===== config.mk =====
export PLATFORM = ihp-sg13g2
export DESIGN_NAME = timer_counter
export DESIGN_NICKNAME = d
export VERILOG_FILES = /design/src/rtl/timer_counter_pkg.sv /design/src/rtl/timer_counter.sv
export SDC_FILE = /design/constraint.sdc
export NUM_CORES = 1
export LEC_CHECK = 0
export BUFFER_PORTS_ARGS = -buffer_cell sg13g2_buf_2
export CORE_MARGIN = 17
export CORE_UTILIZATION = 55
export DETAILED_ROUTE_END_ITERATION = 10
export PLACE_DENSITY = 0.82
export SKIP_CTS_REPAIR_TIMING = 1
export SLEW_MARGIN = 20
export SYNTH_ARGS = -nofsm -noshare
export SYNTH_HDL_FRONTEND = slang
export SYNTH_SLANG_ARGS = --single-unit

===== constraint.sdc =====
create_clock -name clk -period 3.05 [get_ports clk]
set_clock_uncertainty 0.05 [all_clocks]
set_input_delay 0.915 -clock clk [delete_from_list [all_inputs] [get_ports clk]]
set_output_delay 0.915 -clock clk [all_outputs]
set_load 0.1 [all_outputs]

===== src/rtl/timer_counter_pkg.sv =====
// timer_counter_pkg: shared definitions for the memory-mapped timer/counter.
//   - register offsets within the 16-byte window (addr[3:2])
//   - CTRL field positions and the packed CTRL layout
//   - MODE encodings
//   - FSM state encoding
package timer_counter_pkg;

  localparam int unsigned DATA_W = 32;
  localparam int unsigned CTRL_W = 4;
  localparam int unsigned OFF_W  = 2;
  localparam int unsigned ST_W   = 2;

  // Word offsets selected by addr[3:2]
  localparam logic [OFF_W-1:0] OFF_CTRL   = 2'b00;
  localparam logic [OFF_W-1:0] OFF_PRESET = 2'b01;
  localparam logic [OFF_W-1:0] OFF_COUNT  = 2'b10;
  localparam logic [OFF_W-1:0] OFF_RSVD   = 2'b11;

  // CTRL bit positions
  localparam int unsigned CTRL_EN_BIT   = 0;
  localparam int unsigned CTRL_MODE_LSB = 1;
  localparam int unsigned CTRL_MODE_MSB = 2;
  localparam int unsigned CTRL_IM_BIT   = 3;

  // MODE encodings; 2'b10/2'b11 fall back to one-shot behaviour
  localparam logic [1:0] MODE_ONESHOT = 2'b00;
  localparam logic [1:0] MODE_RELOAD  = 2'b01;

  // FSM state encoding
  localparam logic [ST_W-1:0] ST_IDLE = 2'b00;
  localparam logic [ST_W-1:0] ST_LOAD = 2'b01;
  localparam logic [ST_W-1:0] ST_CNT  = 2'b10;
  localparam logic [ST_W-1:0] ST_INT  = 2'b11;

  // CTRL register layout, MSB first: {IM, MODE[1:0], EN}
  typedef struct packed {
    logic       im;
    logic [1:0] mode;
    logic       en;
  } ctrl_t;

endpackage


===== src/rtl/timer_counter.sv =====
// timer_counter: 32-bit down-counting timer with a 16-byte register window.
// Ports:
//   clk    - single clock, rising edge
//   reset  - asynchronous active-high reset
//   addr   - CPU byte address; window hit when addr[31:4]==BASE_ADDR[31:4]
//   we     - word write strobe
//   wdata  - write data
//   rdata  - combinational read data selected by addr[3:2]
//   irq    - interrupt request (IRQ_FLAG & CTRL.IM), combinational
module timer_counter
  import timer_counter_pkg::*;
#(
  parameter logic [31:0] BASE_ADDR = 32'h0000_7F00
) (
  input  logic        clk,
  input  logic        reset,
  input  logic [31:0] addr,
  input  logic        we,
  input  logic [31:0] wdata,
  output logic [31:0] rdata,
  output logic        irq
);

  logic [ST_W-1:0]   state;
  logic [ST_W-1:0]   state_nxt;
  ctrl_t             ctrl;
  ctrl_t             ctrl_nxt;
  logic [DATA_W-1:0] preset;
  logic [DATA_W-1:0] preset_nxt;
  logic [DATA_W-1:0] count;
  logic [DATA_W-1:0] count_nxt;
  logic              irq_flag;
  logic              irq_flag_nxt;

  logic              win_hit_c;
  logic              wr_ctrl_c;
  logic              wr_preset_c;
  logic [OFF_W-1:0]  off_c;

  // Byte lane bits are irrelevant for word registers
  logic              unused_addr_lsb;
  assign unused_addr_lsb = ^addr[1:0];

  // Address decode; COUNT and reserved offsets have no write path
  assign off_c       = addr[3:2];
  assign win_hit_c   = (addr[31:4] == BASE_ADDR[31:4]);
  assign wr_ctrl_c   = we && win_hit_c && (off_c == OFF_CTRL);
  assign wr_preset_c = we && win_hit_c && (off_c == OFF_PRESET);

  // State and register storage
  always_ff @(posedge clk or posedge reset) begin
    if (reset) begin
      state    <= ST_IDLE;
      ctrl     <= '0;
      preset   <= '0;
      count    <= '0;
      irq_flag <= 1'b0;
    end else begin
      state    <= state_nxt;
      ctrl     <= ctrl_nxt;
      preset   <= preset_nxt;
      count    <= count_nxt;
      irq_flag <= irq_flag_nxt;
    end
  end

  // Next-state and register update; bus writes are applied last so they win
  always_comb begin
    state_nxt    = state;
    ctrl_nxt     = ctrl;
    preset_nxt   = preset;
    count_nxt    = count;
    irq_flag_nxt = irq_flag;

    case (state)
      ST_IDLE: begin
        if (ctrl.en) begin
          state_nxt = ST_LOAD;
        end
      end
      ST_LOAD: begin
        count_nxt = preset;
        state_nxt = ST_CNT;
      end
      ST_CNT: begin
        if (!ctrl.en) begin
          // Pause: COUNT is frozen; re-enable restarts through LOAD
          state_nxt = ST_IDLE;
        end else if (count > DATA_W'(1)) begin
          count_nxt = count - DATA_W'(1);
        end else begin
          // Also covers PRESET=0, so COUNT never wraps
          count_nxt    = '0;
          irq_flag_nxt = 1'b1;
          state_nxt    = ST_INT;
        end
      end
      ST_INT: begin
        if (ctrl.mode == MODE_RELOAD) begin
          irq_flag_nxt = 1'b0;
        end else begin
          ctrl_nxt.en = 1'b0;
        end
        state_nxt = ST_IDLE;
      end
      default: begin
        state_nxt = ST_IDLE;
      end
    endcase

    if (wr_ctrl_c) begin
      ctrl_nxt     = ctrl_t'(wdata[CTRL_W-1:0]);
      irq_flag_nxt = 1'b0;
    end
    if (wr_preset_c) begin
      preset_nxt = wdata;
    end
  end

  // Read mux; address window is not qualified on reads
  always_comb begin
    rdata = '0;
    case (off_c)
      OFF_CTRL:   rdata = {{(DATA_W-CTRL_W){1'b0}}, ctrl};
      OFF_PRESET: rdata = preset;
      OFF_COUNT:  rdata = count;
      OFF_RSVD:   rdata = '0;
      default:    rdata = '0;
    endcase
  end

  assign irq = irq_flag & ctrl.im;

endmodule


After elaboration in Yosys (flattened, before gate mapping):

Index checks and enable logic that the tools add are counted.

* register bits: 71
* bits of input ports: 67
* output and inout bits: 33

* add/subtract/negate cells: 1
* order comparisons: 1
* equal/unequal tests: 15
* multiplexer cells: 16
* bitwise operators: 1
* reduce and logical (&&, ||, !) cells: 12

Operators by type and width (count)
* $pmux W32 S4: 1
* $mux W32: 2
* $pmux W32 S2: 1
* $gt A32 B1 Y1 const B: 1
* $sub A32 B1 Y32 const B: 1
* $eq A28 B11 Y1 const B: 1
* $ne A3 B3 Y1 const B: 4
* $eq A2 B2 Y1 const B: 4
* $pmux W2 S4: 1
* $mux W1: 7
* $eq A2 B1 Y1 const B: 3
* $mux W2: 3
* $ne A2 B2 Y1 const B: 3
* $reduce_and A2 Y1: 3
* $logic_not A2 Y1: 2
* $reduce_and A4 Y1: 1
* $reduce_bool A2 Y1: 2
* $logic_and A1 B1 Y1: 3
* $reduce_bool A3 Y1: 1
* $pmux W1 S2: 1
* $and A1 B1 Y1: 1

Depth between registers and ports, before layout:

* depth after elaboration: 5
* gate-level depth with buffers: 9
* depth with buffers taken out: 6

Least setup slack after synthesis:

No wires, ideal clock.

* path kind: in2out
* start point: input addr[2]
* end point: output rdata[1]
* arrival: 1896 ps
* slack: 189 ps
* stages: 4
* path buffers: 1
* cells stage by stage: buf_1 -> nor2b_1 -> a21oi_1 -> o21ai_1

* cells in the longest elaborated chain, start to end: 2
* elaborated cells between the ends (all ways): 5

RTL lines
* from (decl): RTL line timer_counter.sv:17 `input logic [31:0] addr,`
* $eq A2 B2 Y1, or another cell as far along: RTL line timer_counter.sv:123 `case (off_c)`
* $pmux W32 S4 (*): RTL line timer_counter.sv:123
* to (decl): RTL line timer_counter.sv:20 `output logic [31:0] rdata,`

Every way passes the cells marked *; elsewhere a longest branch is shown, timed or not.

Final worst setup path:

* start point: input addr[2]
* end point: output rdata[18]

The elaborated chain is that of the path after synthesis.

==> results.md <==
* Final Hold Fails at 0
* Max Cap Viol at 0
* Synthesis Warnings at 1
* Die Ht at 148 um
* Die ar. at 21,900 um^2
* LEAKAGE at 293 nW
* Setup total negative slack at 0 ps
* Reg2reg path depth at 8
* Number of distinct library cells after synthesis at 24
* Final net count at between 600 and 700
* Sequential area share after synthesis at 48.7%
* Post-synth top area share at about half
* Worst slew margin at between 80% and 90%
* WHS Endpoint: count[24]
* Synth area leaders: dfrbpq_1, mux2_1, a22oi_1, o21ai_1, nor3_1
* Seq cells post-synth at 71
* IO Count at 100
* TritonRoute pass-1 iters at 4
* Syn Inst Count at roughly 440
* Avg Cell Area, Syn at 16.3 um^2
* Clock latency on the worst-skew pair at 340 ps
* Vias in the first global route at roughly 3,900
* Max-fanout violation count at 1
* CP delay by family, top: buffers and inverters
* DR vias at 3,714
* Clk sinks at 71
* Clock root buffer: buf_4
* Fmax achieved at 351 MHz
* Peak supply drop at roughly 0.0023 V
* Arr. time, crit path at 1880 ps
* Synth cell count leaders: dfrbpq_1, a22oi_1, inv_1
* Slew @ Worst Pin at about 350 ps
* Reg-to-reg slack, setup at 1260 ps
* Wire length on Metal3 at just under 7000 um
* Gr usage total at 9.82%
* Highest routed layer: Metal4
* Hold Path Stages at 2
* Multi-input gate area at 3150 um^2
* First-pass GRT wire length at approximately 25,000 um
* DR iter-0 viols at 478
* Largest net degree at the start of global routing at 17
* Cell with the most instances after synthesis: dfrbpq_1
* Initial Util at 57.5%
* DRT Wirelength at 15,400 um
* Yosys top cell by area: dfrbpq_1
* Crit end category: output port
* Die width at roughly 150 um
* Slowest cell on the critical path: buf_2
* Tmin final at around 2800 ps
* Placed wire-length estimate at approximately 12,000 um
* Most frequent cell on the critical path: buf_2
* Crit-path max cell delay at ~210 ps
* Fin crit share at 93.3%
* Primary FF master, synth: dfrbpq_1
* Share of cells above drive strength 1 at 22.7%
* # Taps at 0
* Power per Cell Area at between 200 and 250 nW/um^2
* Synth Cell Area at 7140 um^2
* Gpl congestion at 0.609
* Critical path, cell by cell: buf_2 -> nor2b_1 -> buf_2 -> buf_1 -> a22oi_1 -> inv_1 -> buf_2
* Pins Over Slew Limit at 0
* CTS H-tree lvls at 4
* Worst flop-to-flop path endpoint: count[14]
* Drt wl/cell at 26.6 um
* Hold Path Origin: count[24]
* Rows at 29
* Crit-path max FO at 8
* CTS clk-pin slew, worst paths at 30 ps
* Via density at 6.43
* Fillers at 559
* Hold WC Path Type: reg -> reg
* Violated checks: max-fanout violations
* ANT cells at 0
* Worst R2R Start: count[8]
* Clock Path Buffers at 2
* Buffers & Inverters on Critical Path at 5
* Syn_nets at 506
* Unrepaired setup endpoints after global routing: false
* Critical path data required time at 2080 ps
* DRC at 0
* Number of port buffers at 97
* Outcome: complete, but fails checks
* Final hold slack at 262 ps
* Metal4 routed WL at 800 um
* CTS Buf Count at 17
* Startpoint types: input pin
* Metal2 WL at 7650 um
* Final setup fails at 0
* Area Overhead vs Synth at 24.0%
* Final antenna-violating net count at 0
* CTS tree: done
* Gr ovfl total at 0
* Setup Crit Path Kind: in -> out
* Antenna violations before repair at 0
* FF+latch area at 3480 um^2
* Total core area at 12,400 um^2
-- metrics by stage --
stage	cells	setup WS (ps)	total power [mW]	instance area (um^2)	utilization [%]
after floorplan	439	189	1.29	7140	-
after global placement	552	240	1.32	8410	67.7
after detailed placement	552	213	1.33	8410	67.7
after CTS	578	212	1.98	8850	71.3
after global routing	578	132	2.03	8850	71.3
final	578	203	1.97	8850	71.3
-- logic make-up after synthesis --
logic type,count (synthesis),share of synthesized area (%)
mux,36,9.15
flops,71,48.7
simple gates,142,19.1
buf+inv,77,7.12
compound gates,113,15.9
-- area by class of cell --
class,count,area share (%)
clock inverter,9,0.554
multi-input combinational,291,35.6
timing repair buffer,147,17.4
inverter,43,2.65
clock buffer,17,4.43
sequential,71,39.3
-- worst register-to-register path: stages, from the launching register on --
cell and delay (ps):
dfrbpq_1 230, nor4_2 230, nand3_1 210, nor4_2 220
buf_1 230, nor2_2 140, buf_1 150, nand3b_1 70
nand4_1 130
-- routing by layer --
| metal | GRT usage [%] | vias up |
|---|---|---|
| Metal1 | - | 1903 |
| Metal2 | 24.6 | 1679 |
| Metal3 | 15.4 | 132 |
| Metal4 | 0.337 | 0 |
| Metal5 | 0 | - |
-- layout by cell type (no fill, tap or decap), drive strengths merged, types with 8 or more instances in the layout --
| cell type | n |
|---|---|
| buf | 164 |
| dfrbpq | 71 |
| a22oi | 55 |
| inv | 52 |
| o21ai | 41 |
| mux2 | 36 |
| nor3 | 32 |
| nand2 | 23 |
| nor2 | 20 |
| nor4 | 18 |
| nand3 | 16 |
| a21oi | 15 |
| nor2b | 10 |
| nand2b | 8 |
-- registers in the layout, indices dropped and copies added, names as in the netlist --
signal,flops
count,32
preset,32
ctrl,4
irq_flag,1
state,2
-- worst max path at each step --
stage                           end     from  cells past startpoint
after CTS                 rdata[18]  addr[2]                      7
after global placement    rdata[18]  addr[2]                      7
after floorplan            rdata[1]  addr[2]                      4
after global routing      rdata[23]  addr[2]                      7
after detailed placement  rdata[18]  addr[2]                      7
final                     rdata[18]  addr[2]                      7
-- report_power, final --
part           total [mW]  switching (mW)  internal [mW]
clock network       0.656           0.252          0.404
logic              0.0572          0.0306         0.0266
registers            1.26    0.0000000203           1.26
No activity file was read; power rests on OpenSTA's default activity.
